--- src/rtl/mem_master.sv ---
// mem_master: request sequencer in front of the wait-state RAM.
// Commands are queued in a small FIFO, issued to the RAM one at a time,
// held until the RAM's ready (or a watchdog abort), and answered on a
// valid/ready response channel. All mem_* and rsp_* outputs are registered.
module mem_master #(
    parameter int FIFO_DEPTH = 4,   // power of two, 2..16
    parameter int TIMEOUT    = 15   // 1..255 cycles of mem_ready wait
) (
    input  logic       clk,
    input  logic       reset,
    input  logic       cmd_valid,
    output logic       cmd_ready,
    input  logic       cmd_write,
    input  logic [7:0] cmd_addr,
    input  logic [7:0] cmd_wdata,
    output logic       rsp_valid,
    input  logic       rsp_ready,
    output logic [7:0] rsp_rdata,
    output logic       rsp_write,
    output logic       rsp_err,
    output logic [7:0] mem_addr,
    output logic       mem_read,
    output logic       mem_write,
    output logic [7:0] mem_wdata,
    input  logic       mem_ready,
    input  logic [7:0] mem_rdata
);

    localparam int             AW           = $clog2(FIFO_DEPTH);
    localparam logic [AW:0]    FULL_COUNT   = (AW + 1)'(FIFO_DEPTH);
    localparam logic [7:0]     TIMEOUT_LAST = 8'(TIMEOUT - 1);

    typedef struct packed {
        logic       write;
        logic [7:0] addr;
        logic [7:0] wdata;
    } cmd_t;

    typedef enum logic [1:0] {
        IDLE = 2'd0,
        REQ  = 2'd1,
        RESP = 2'd2
    } state_t;

    // Command FIFO
    cmd_t          fifo_mem [FIFO_DEPTH];
    logic [AW-1:0] wr_ptr;
    logic [AW-1:0] rd_ptr;
    logic [AW:0]   count;
    logic          push;
    logic          pop;
    cmd_t          head;

    // FSM and registered outputs, with their next-state values
    state_t     state, state_n;
    logic [7:0] timer, timer_n;
    logic [7:0] mem_addr_n, mem_wdata_n;
    logic       mem_read_n, mem_write_n;
    logic       rsp_valid_n, rsp_write_n, rsp_err_n;
    logic [7:0] rsp_rdata_n;

    assign cmd_ready = (count != FULL_COUNT);
    assign push      = cmd_valid && cmd_ready;
    assign head      = fifo_mem[rd_ptr];

    // FIFO storage: written on push only.
    // NOTE: the storage array has no reset; validity is tracked by count, so
    // clearing it would only cost reset fan-out.
    always_ff @(posedge clk) begin
        if (push) begin
            fifo_mem[wr_ptr] <= '{write: cmd_write, addr: cmd_addr, wdata: cmd_wdata};
        end
    end

    // FIFO pointers and occupancy; simultaneous push and pop leave count unchanged.
    // NOTE: sequential state uses non-blocking assignments so every register
    // samples the pre-edge values regardless of statement order.
    always_ff @(posedge clk or posedge reset) begin
        if (reset) begin
            wr_ptr <= '0;
            rd_ptr <= '0;
            count  <= '0;
        end else begin
            if (push) wr_ptr <= wr_ptr + 1'b1;
            if (pop)  rd_ptr <= rd_ptr + 1'b1;
            case ({push, pop})
                2'b10:   count <= count + 1'b1;
                2'b01:   count <= count - 1'b1;
                default: count <= count;
            endcase
        end
    end

    // Next-state and next-output logic for the transaction sequencer.
    // NOTE: every signal gets a default first (hold its register), which
    // keeps this block free of inferred latches.
    always_comb begin
        state_n     = state;
        timer_n     = timer;
        mem_addr_n  = mem_addr;
        mem_wdata_n = mem_wdata;
        mem_read_n  = mem_read;
        mem_write_n = mem_write;
        rsp_valid_n = rsp_valid;
        rsp_rdata_n = rsp_rdata;
        rsp_write_n = rsp_write;
        rsp_err_n   = rsp_err;
        pop         = 1'b0;

        case (state)
            IDLE: begin
                if (count != '0) begin
                    pop         = 1'b1;
                    mem_addr_n  = head.addr;
                    mem_wdata_n = head.wdata;
                    mem_read_n  = !head.write;
                    mem_write_n = head.write;
                    timer_n     = '0;
                    state_n     = REQ;
                end
            end

            REQ: begin
                if (mem_ready) begin
                    // mem_rdata is only trusted in this cycle, and only for reads.
                    rsp_rdata_n = mem_write ? 8'h00 : mem_rdata;
                    rsp_write_n = mem_write;
                    rsp_err_n   = 1'b0;
                    rsp_valid_n = 1'b1;
                    mem_read_n  = 1'b0;
                    mem_write_n = 1'b0;
                    state_n     = RESP;
                end else if (timer == TIMEOUT_LAST) begin
                    // Watchdog abort: drop the request and report an error.
                    rsp_rdata_n = 8'h00;
                    rsp_write_n = mem_write;
                    rsp_err_n   = 1'b1;
                    rsp_valid_n = 1'b1;
                    mem_read_n  = 1'b0;
                    mem_write_n = 1'b0;
                    state_n     = RESP;
                end else begin
                    timer_n = timer + 8'd1;
                end
            end

            RESP: begin
                if (rsp_ready) begin
                    rsp_valid_n = 1'b0;
                    state_n     = IDLE;
                end
            end

            default: begin
                state_n = IDLE;
            end
        endcase
    end

    // State, watchdog timer and all registered mem_*/rsp_* outputs.
    always_ff @(posedge clk or posedge reset) begin
        if (reset) begin
            state     <= IDLE;
            timer     <= '0;
            mem_addr  <= '0;
            mem_wdata <= '0;
            mem_read  <= 1'b0;
            mem_write <= 1'b0;
            rsp_valid <= 1'b0;
            rsp_rdata <= '0;
            rsp_write <= 1'b0;
            rsp_err   <= 1'b0;
        end else begin
            state     <= state_n;
            timer     <= timer_n;
            mem_addr  <= mem_addr_n;
            mem_wdata <= mem_wdata_n;
            mem_read  <= mem_read_n;
            mem_write <= mem_write_n;
            rsp_valid <= rsp_valid_n;
            rsp_rdata <= rsp_rdata_n;
            rsp_write <= rsp_write_n;
            rsp_err   <= rsp_err_n;
        end
    end

endmodule

--- config.mk ---
export PLATFORM = asap7
export DESIGN_NAME = mem_master
export DESIGN_NICKNAME = d
export VERILOG_FILES = /design/src/rtl/mem_master.sv
export SDC_FILE = /design/constraint.sdc
export NUM_CORES = 1
export LEC_CHECK = 0
export BUFFER_PORTS_ARGS = -buffer_cell BUFx2_ASAP7_75t_R
export CAP_MARGIN = 20
export CORE_ASPECT_RATIO = 0.8
export CORE_MARGIN = 1
export CORE_UTILIZATION = 59
export CORNER = BC
export DETAILED_ROUTE_END_ITERATION = 7
export MAX_ROUTING_LAYER = M5
export PLACE_DENSITY = 0.79
export SYNTH_ARGS = -nofsm -noshare
export SYNTH_HDL_FRONTEND = slang
export SYNTH_SLANG_ARGS = --single-unit
export TNS_END_PERCENT = 5
--- constraint.sdc ---
# times in ps, capacitances in fF
create_clock -name clk -period 210 [get_ports clk]
set_input_delay 21 -clock clk [delete_from_list [all_inputs] [get_ports clk]]
set_output_delay 21 -clock clk [all_outputs]
set_load 5 [all_outputs]
==> results of run 1 <==
[worst max path at each step]
stage	end	slack, ps	cells after the start
finish	fifo_mem[3][7]	5	7
global route	fifo_mem[3][7]	0.9	7
CTS	fifo_mem[3][7]	11	7
detailed placement	fifo_mem[1][7]	18	6
global placement	fifo_mem[2][12]	23	6
floorplan	timer[5]	20	6
[layer usage]
layer | share of wire [%] | GRT usage [%]
M2 | 40 | 24.36
M6 | 0 | -
M3 | 45 | 17.95
M5 | 2.4 | 2.893
M4 | 12 | 3.702
M7 | 0 | -
[logic make-up (layout without fill, tap and decap cells)]
family / count (synthesis) / after routing / share of synthesized area (%)
compound gates: 152 / 152 / 20.37
other cells: 1 / 46 / 0.05826
buf+inv: 81 / 226 / 7.516
xor+xnor: 6 / 6 / 1.282
simple gates: 176 / 176 / 21.13
flops: 114 / 114 / 49.64
[layout make-up]
cell class	instances	area, um^2
multi-input combinational	334	32.12
fill	619	33.05
sequential	114	37.27
timing repair buffer	148	11.59
tap	74	2.158
clock buffer	31	5.409
inverter	46	2.012
clock inverter	1	0.07290
tie	46	2.012
[through the flow]
| stage | hold slack, ps | power [W] | instances | util (%) |
|---|---|---|---|---|
| after floorplan | 24.58 | 0.003678 | 575 | - |
| final | 2.783 | 0.005012 | 794 | 73.70 |
| after detailed placement | 39.79 | 0.003970 | 700 | 65.75 |
| after global routing | 0.3269 | 0.005171 | 794 | 73.70 |
| after CTS | 0.01704 | 0.005023 | 791 | 73.53 |
| after global placement | 40.07 | 0.003939 | 700 | 65.75 |
[repair_timing]
action	in CTS	in global routing
hold endpoints to repair	97	5
hold buffers	59	3
gates resized for setup	0	0
[registers in the layout, indices dropped and copies added (netlist names)]
signal and cells:
rsp_err 1, timer 8, rsp_write 1, fifo_mem 68
mem_addr 8, rsp_valid 1, rsp_rdata 8, rd_ptr 2
mem_write 1, mem_read 1, state 2, wr_ptr 2
count 3, mem_wdata 8
[critical path, cell delays in order, from the launching register on]
cell and delay [ps]:
DFFASRHQNx1 54, NAND2x1 23, OA21x2 26, AND3x1 24, BUFx6f 21, NOR2x1 12
AO21x1 16, BUFx2 13
[cells in the mapped netlist, types with 2 or more instances]
cell,instances
AOI21x1,21
DFFASRHQNx1,46
OA211x2,4
OR2x2,2
OR4x1,3
OA21x2,7
AND4x1,19
AND3x1,6
OAI21x1,14
NAND2x1,30
AO221x1,10
BUFx6f,14
BUFx2,17
INVx1,46
OR3x1,12
NOR2x1,73
AND2x2,27
AO21x1,92
AOI22x1,2
BUFx3,4
XNOR2x2,5
DFFHQNx1,68
AO32x1,2
[power breakdown]
| part | internal [W] | switching (W) | leakage, nW |
|---|---|---|---|
| Sequential | 0.00149 | 0.000310 | 15.8 |
| Clock | 0.000691 | 0.000334 | 5.01 |
| Combinational | 0.00106 | 0.00113 | 30.0 |
==> summary.txt, run 1 <==
Route
  • Detail-routed via count per cell: between 6 and 7
  • Antenna Nets Post-Route: 0
  • Routed length on M4: between 150 and 200 um
  • DR vias: 5252
  • M3 wire len: 621 um
  • WL/cell: around 1.7 um
  • Drt drc: 0
  • DRT Wirelength: roughly 1.4 mm
  • M2 WL: around 550 um
  • 1st-pass router iterations: 4
  • DRT iter0 DRCs: 155

Global routing
  • Number of global-route vias before repair: just under 5k
  • Total GRT Usage: roughly an eighth
  • Global-route wire length before repair: roughly 2.3 mm
  • Remaining Overflow, GRT: 0
  • Pin count of the biggest net entering global routing: 35

CTS
  • Clk sinks: around 110
  • Inserted Clock Buffers: 17
  • Clk slew on worst S/H paths: between 9 and 10 ps
  • Bufs on Longest Clock Path: 2
  • # Post-CTS Setup Buffers: 0
  • CTS tree: done
  • Worst-Skew Late Latency: between 60 and 70 ps
  • H-tree depth: 4
  • Clock root buffer: BUFx4

Logic synthesis
  • Synth top area share: between 20% and 30%
  • Syn Area/Cell: between 0.1 and 0.15 um^2
  • Top cells by area, synth: DFFHQNx1, DFFASRHQNx1, AO21x1
  • Netlist Area Pre-Place: about 75 um^2
  • Synth Instances: 530
  • Ys Warns: 1
  • Ys flop type: DFFHQNx1
  • #FFs+latches synth: between 100 and 150
  • Post-synthesis sequential area ratio: 49.64%
  • Post-synthesis cell type count: 29
  • Biggest area consumer among synthesized cells: DFFHQNx1
  • FFs w/ async S/R, synth: about 40%

Setup path
  • Critical path launch point type: flip-flop
  • Worst Setup SP: count[1]
  • RR Startpoint: count[1]
  • Worst EP required: about 270 ps
  • CP Max Fanout: 24
  • Crit path DAT: between 200 and 300 ps
  • R2R Path End: fifo_mem[3][7]
  • Flop2flop setup slack: ~5.2 ps
  • Critical path class: flip-flop to flip-flop
  • CP Capture Type: flip-flop
  • R2r worst-path depth: 7

STA
  • Unrepaired setup endpoints after global routing: false
  • Final Critical Period: 204.8 ps
  • Pin slew with the least headroom to its limit: approximately 120 ps
  • Final count of pins violating max slew: 0
  • Fmax: 4883 MHz
  • Worst slew margin: 63.50%
  • Fin worst setup slack: ~5.2 ps
  • Endpoints failing setup: 0
  • Final period util: a little over nine tenths
  • Final hold vios: 0
  • Setup TNS: 0 ps
  • Clk_skew: about 3.4 ps

Min path
  • Worst hold start: cmd_wdata[4]
  • Hold path cells: 4
  • Worst hold path type: primary input to flip-flop
  • Hold endpoint: fifo_mem[0][4]

Die
  • Initial core utilization: 59.73%
  • Core Rows: 37
  • DIE WIDTH: around 15 um
  • I/O pin cnt: 60
  • Die area: 176.6 um^2
  • Core ar.: around 130 um^2
  • Die Y: between 10 and 15 um

Job
  • Number of max-cap violations: 0

Finish
  • # diodes: 0
  • Syn-to-layout area delta: 23.40%
  • Final #Nets: roughly 740
  • Layout cell share with drive strength beyond 1: 31.67%
  • Commonest non-fill, non-tap cell in the layout: BUFx2
  • Post-route cell area: between 90 and 100 um^2
  • Most frequent cells in the layout: BUFx2, AO21x1, NOR2x1, DFFHQNx1

Placement
  • Pre-CTS WS: approximately 18 ps
  • RePlAce Congestion: approximately 0.60
  • DP Wirelength: approximately 900 um
  • Port buffer count: between 50 and 60
  • Post-DP Area: about 83 um^2

Pwr
  • VDD IR-drop max: approximately 14000 uV
  • Power Dens Cells: around 54000 nW/um^2
  • Leak: 50.78 nW

Status
  • Outcome: finished, final reports clean
Note: power is estimated with default switching activity, not from simulation.
==> inputs of run 2 (changes only) <==
CORE_MARGIN = 1.5   (was 1)
==> run 2 against run 1 <==
Net effect:
- global-route usage is 1.4 points lower
- register-to-register slack improved by 4 ps
- core utilization is 2.4 points higher
- clock power grew 6%
- total power grew 1.2%
- fmax increased by 2.2%
- non-clock buffer count is 4 higher
- via count grew 1.8%
- worst hold slack got worse by 1.1 ps
- worst setup slack better by 4.3 ps
- first-iteration DRC count is 15% lower
- largest power group unchanged
- highest routed layer unchanged
==> summary.txt, run 2 (synthesized netlist as in run 1, its figures left out) <==
Finish
  • Max reg flops: between 60 and 70
  • Syn-to-layout area delta: 24.04%
  • Largest Register: fifo_mem
  • Final #Nets: ~740
  • Commonest non-fill, non-tap cell in the layout: BUFx2
  • Layout cell share with drive strength beyond 1: about a third
  • Most frequent cells in the layout: BUFx2, AO21x1, NOR2x1, DFFHQNx1
  • Non-filler instance count after layout: around 800
  • # diodes: 0

Die
  • Core Rows: 36
  • Die Y: 13.09 um
  • Initial core utilization: between 60% and 70%
  • DIE WIDTH: approximately 16 um
  • Core ar.: around 120 um^2
  • I/O pin cnt: 60
  • Die area: about 200 um^2

Setup path
  • R2r worst-path depth: 7
  • Worst EP required: about 260 ps
  • CP Max Fanout: 13
  • CP Capture Type: flip-flop
  • Critical path launch point type: flip-flop
  • Crit path DAT: ~260 ps
  • Critical path class: flip-flop to flip-flop

STA
  • Unrepaired setup endpoints after global routing: false
  • Setup TNS: 0 ps
  • Pin slew with the least headroom to its limit: between 100 and 150 ps
  • Clk_skew: roughly 4.3 ps
  • Final hold vios: 0
  • Fmax: 4988 MHz
  • Worst slew margin: approximately two thirds
  • Final period util: 95.46%
  • Endpoints failing setup: 0
  • Final Critical Period: ~200 ps
  • Final count of pins violating max slew: 0

Status
  • Outcome: finished, final reports clean

CTS
  • Clock root buffer: BUFx4
  • # Post-CTS Setup Buffers: 0
  • CTS tree: done
  • Post-cts repair resize count: 0
  • Clk sinks: 114
  • Clk slew on worst S/H paths: about 11 ps
  • Worst-Skew Late Latency: around 61 ps
  • H-tree depth: 4
  • Bufs on Longest Clock Path: 2
  • Inserted Clock Buffers: 17

Pwr
  • Overall power: between 0.005 and 0.006 W
  • VDD IR-drop max: 12940 uV
  • Power Dens Cells: roughly 54000 nW/um^2
  • Leak: 51.09 nW

Global routing
  • Total GRT Usage: 11.51%
  • Global-route wire length before repair: roughly 2.3 mm
  • Remaining Overflow, GRT: 0
  • Pin count of the biggest net entering global routing: 35
  • Number of global-route vias before repair: ~5.0k

Route
  • DRT Wirelength: between 1 and 1.5 mm
  • DRT iter0 DRCs: approximately 130
  • M3 wire len: between 600 and 700 um
  • M2 WL: between 500 and 600 um
  • Detail-routed via count per cell: 6.714
  • DR vias: approximately 5.3k
  • Drt drc: 0
  • WL/cell: between 1.5 and 2 um
  • DR top layer: M5
  • Antenna Nets Post-Route: 0
  • Routed length on M4: 151 um
  • 1st-pass router iterations: 4

Placement
  • Dpl cells: between 600 and 700
  • DP Wirelength: around 930 um
  • Port buffer count: 59
  • RePlAce Congestion: slightly above 0.6

Job
  • Number of max-cap violations: 0

Min path
  • Worst hold path type: primary input to flip-flop
  • Hold path cells: 4
==> run 2: changes by cell type in the layout (fill, tap and decap cells not counted), sizes merged <==
cell	previous run	this run
INV	47	51
==> run 2: final cells by class <==
| type | instances | area [um^2] |
|---|---|---|
| clock buffers | 27 | 5.395 |
| well taps | 72 | 2.100 |
| tie cells | 46 | 2.012 |
| repair buffers | 152 | 11.85 |
| clock inverters | 5 | 0.3645 |
| flip-flops and latches | 114 | 37.27 |
| inverters | 46 | 2.012 |
| fillers | 562 | 29.17 |
| multi-input cells | 334 | 32.12 |
==> run 2: where the power goes <==
part           internal [W]  total [W]  switching, W
registers           0.00149    0.00180      0.000308
logic               0.00106    0.00220       0.00114
clock network      0.000722    0.00108      0.000354
total               0.00327    0.00507       0.00181
==> run 2: worst paths after layout <==
check / from / slack, ps / end
max in group asynchronous: reset / 136 / rd_ptr[1]
min: cmd_addr[4] / 2 / fifo_mem[2][12]
min reg2reg: rsp_err / 41 / rsp_err
max reg2reg: count[1] / 10 / fifo_mem[3][0]
min in group asynchronous: reset / 6 / rsp_rdata[1]
max: count[1] / 10 / fifo_mem[3][0]
==> run 2: through the flow <==
stage	setup WS (ps)	cell area, um^2	hold slack [ps]	utilization (%)
6_report	9.526	93.12	1.638	76.14
5_1_grt	3.207	93.12	0.02177	76.14
4_1_cts	10.72	92.83	0.4677	75.91
3_5_place_dp	15.61	82.41	39.62	67.38
3_3_place_gp	16.14	82.41	38.68	67.38
2_1_floorplan	19.90	77.04	24.58	-
==> run 2: timing repair <==
| item | in CTS | in global routing |
|---|---|---|
| endpoints found under the setup margin | 0 | 0 |
| hold endpoints to repair | 95 | 11 |
| hold buffers | 64 | 4 |
==> run 2: worst max-delay path, cell delays in order (launching register included) <==
cell,delay [ps]
DFFASRHQNx1,54
NAND2x1,23
OA21x2,26
AND3x1,24
BUFx3,25
NOR2x1,11
AO21x1,16
BUFx2,13
==> run 2: routing by layer <==
metal  GRT usage, %  up-vias
M2            20.78     2892
M3            17.19      325
M7                -        -
M1                -     2085
M4            2.749       42
M6                -        0
M5            2.483        0
==> inputs of run 3 (changes only) <==
CORE_UTILIZATION = 25   (was 59)
PLACE_DENSITY = 0.41   (was 0.79)
==> run 3 against run 2 <==
Net effect:
- final cell count up 7.3%
- via count fell by 1.3%
- worst setup slack worse by 2.2 ps
- die area up 100%
- count of clock-buffer cells in the layout grew 1
- total power is essentially flat
- sequential share of layout area down 0.83 points
- global-route usage fell by 4.8 points
- flip-flop and latch count stayed put
- fmax shrank 1.1%
- worst hold slack worse by 0.19 ps
- routed wire length up 20%
- critical path type unchanged
==> summary.txt, run 3 (synthesized netlist as in run 1, its figures left out) <==
Status
  • Outcome: finished, final reports clean

CTS
  • CTS tree: done
  • Clock root buffer: BUFx4
  • Clk sinks: ~110
  • Clk slew on worst S/H paths: between 10 and 15 ps
  • H-tree depth: 4
  • Bufs on Longest Clock Path: 2
  • Worst-Skew Late Latency: just over 60 ps
  • Inserted Clock Buffers: 17

Route
  • WL/cell: just over 2 um
  • DRT iter0 DRCs: 84
  • 1st-pass router iterations: 3
  • Antenna Nets Post-Route: 0
  • Routed length on M4: a little over 90 um
  • DR vias: about 5.3k
  • Drt drc: 0
  • DRT Wirelength: 1.725 mm
  • M2 WL: 809 um
  • Detail-routed via count per cell: 6.179
  • M3 wire len: ~790 um

Setup path
  • CP Capture Type: flip-flop
  • Worst EP required: between 200 and 300 ps
  • CP cell instances: NAND2x1 -> OA21x2 -> AND3x1 -> BUFx3 -> NOR2x1 -> AO21x1 -> BUFx2
  • Worst path top cell family by delay: simple AND/OR/NAND/NOR gates
  • Worst Setup SP: count[0]
  • Slowest cell delay on critical path: ~50 ps
  • R2r worst-path depth: 7
  • Crit path buffers/inverters: 2
  • R2R Path End: fifo_mem[1][5]
  • CP max stage cell: DFFASRHQNx1
  • RR Startpoint: count[0]
  • CP Max Fanout: 18
  • Flop2flop setup slack: ~7.3 ps
  • Critical path class: flip-flop to flip-flop
  • Critical path launch point type: flip-flop
  • Crit path DAT: 259 ps

STA
  • Worst slew margin: between 60% and 70%
  • Final Critical Period: approximately 200 ps
  • Fmax: about 5000 MHz
  • Final period util: between 90% and 100%
  • Clk_skew: around 3.4 ps
  • Final hold vios: 0
  • Fin worst setup slack: approximately 7.3 ps
  • Unrepaired setup endpoints after global routing: false
  • Setup TNS: 0 ps
  • Final count of pins violating max slew: 0
  • Endpoints failing setup: 0
  • Pin slew with the least headroom to its limit: around 120 ps

Finish
  • Sequential cell area: approximately 37 um^2
  • Area of the multi-input gates: ~32 um^2
  • Largest Register: fifo_mem
  • Fillers: around 1.4k
  • Layout cell share with drive strength beyond 1: between 30 and 40%
  • Syn-to-layout area delta: 26.69%
  • Max reg flops: between 60 and 70
  • # diodes: 0
  • Final #Nets: 760
  • Most frequent cells in the layout: BUFx2, AO21x1, NOR2x1, DFFHQNx1
  • Non-filler instance count after layout: between 800 and 900
  • Commonest non-fill, non-tap cell in the layout: BUFx2

Placement
  • RePlAce Congestion: about 0.57
  • DP Wirelength: between 1 and 1.5 mm
  • Port buffer count: around 60
  • Dpl cells: 740
  • Pre-CTS WS: between 10 and 15 ps

Global routing
  • Number of global-route vias before repair: around 5k
  • GR M4 Demand/Resource: 1.959%
  • GR M3 Demand/Resource: about a tenth
  • M2 Use GR: between 10% and 20%
  • Pin count of the biggest net entering global routing: 47
  • Grt peak-use layer: M2
  • Total GRT Usage: ~6.7%
  • Global-route wire length before repair: around 2.7 mm
  • Remaining Overflow, GRT: 0

Die
  • Core Rows: between 50 and 60
  • Initial core utilization: between 20 and 30%
  • Die area: ~410 um^2
  • I/O pin cnt: 60
  • Core ar.: about 290 um^2
  • DIE WIDTH: between 20 and 25 um
  • Die Y: about 18 um

Job
  • Number of max-cap violations: 0

Pwr
  • Power Dens Cells: 53340 nW/um^2
  • Leak: between 50 and 60 nW
  • VDD IR-drop max: between 9000 and 10000 uV

Min path
  • Worst hold path type: primary input to asynchronous set/reset pin
-- run 3: cell types whose count changed in the layout (fill, tap and decap cells not counted) --
cell / before / now
BUFx12: 5 / 2
BUFx3: 18 / 24
BUFx6f: 7 / 5
BUFx2: 128 / 146
BUFx4f: 3 / 4
INVx3: 5 / 3
-- run 3: tightest hold or removal path, cell delays in order --
cell	delay (ps)
BUFx2	10
BUFx2	12
INVx1	5
BUFx3	41
-- run 3: area by class of cell --
| type | count | area share [%] |
|---|---|---|
| tap | 112 | 3.434 |
| inverter | 46 | 2.116 |
| tie | 46 | 2.116 |
| clock inverter | 3 | 0.2300 |
| sequential | 114 | 39.18 |
| clock buffer | 28 | 5.243 |
| multi-input combinational | 334 | 33.77 |
| timing repair buffer | 171 | 13.90 |
-- run 3: power by group --
group          leakage [nW]  switching, W  internal (W)
combinational          30.8       0.00118       0.00111
clock                  4.75      0.000346      0.000647
sequential             15.8      0.000297       0.00149
-- run 3: what timing repair did --
item | in CTS | in global routing
hold buffers | 78 | 4
endpoints found under the setup margin | 0 | 5
setup buffers | 0 | 1
resized for setup | 0 | 1
endpoints found under the hold margin | 127 | 8
-- run 3: layer usage --
| layer | part of all wire, % | up-vias |
|---|---|---|
| M1 | - | 2122 |
| M2 | 47 | 2958 |
| M3 | 46 | 163 |
| M4 | 5.3 | 34 |
| M5 | 1.9 | 0 |
| M6 | 0 | 0 |
| M7 | 0 | - |
-- run 3: how the worst max path moves through the flow --
stage                endpoint  depth (start not counted)
3_3_place_gp         timer[0]                          6
5_1_grt        fifo_mem[1][5]                          7
2_1_floorplan        timer[5]                          6
3_5_place_dp         timer[0]                          6
6_report       fifo_mem[1][5]                          7
4_1_cts        fifo_mem[2][3]                          7
-- run 3: metrics by stage --
step	power [W]	utilization, %	hold WS [ps]	instance area (um^2)
after global routing	0.005272	32.54	0.8227	95.11
after detailed placement	0.004033	28.67	39.72	83.81
after CTS	0.005108	32.40	0.1674	94.70
final	0.005073	32.54	1.445	95.11
after floorplan	0.003678	-	24.58	77.04
after global placement	0.004020	28.67	40.27	83.81
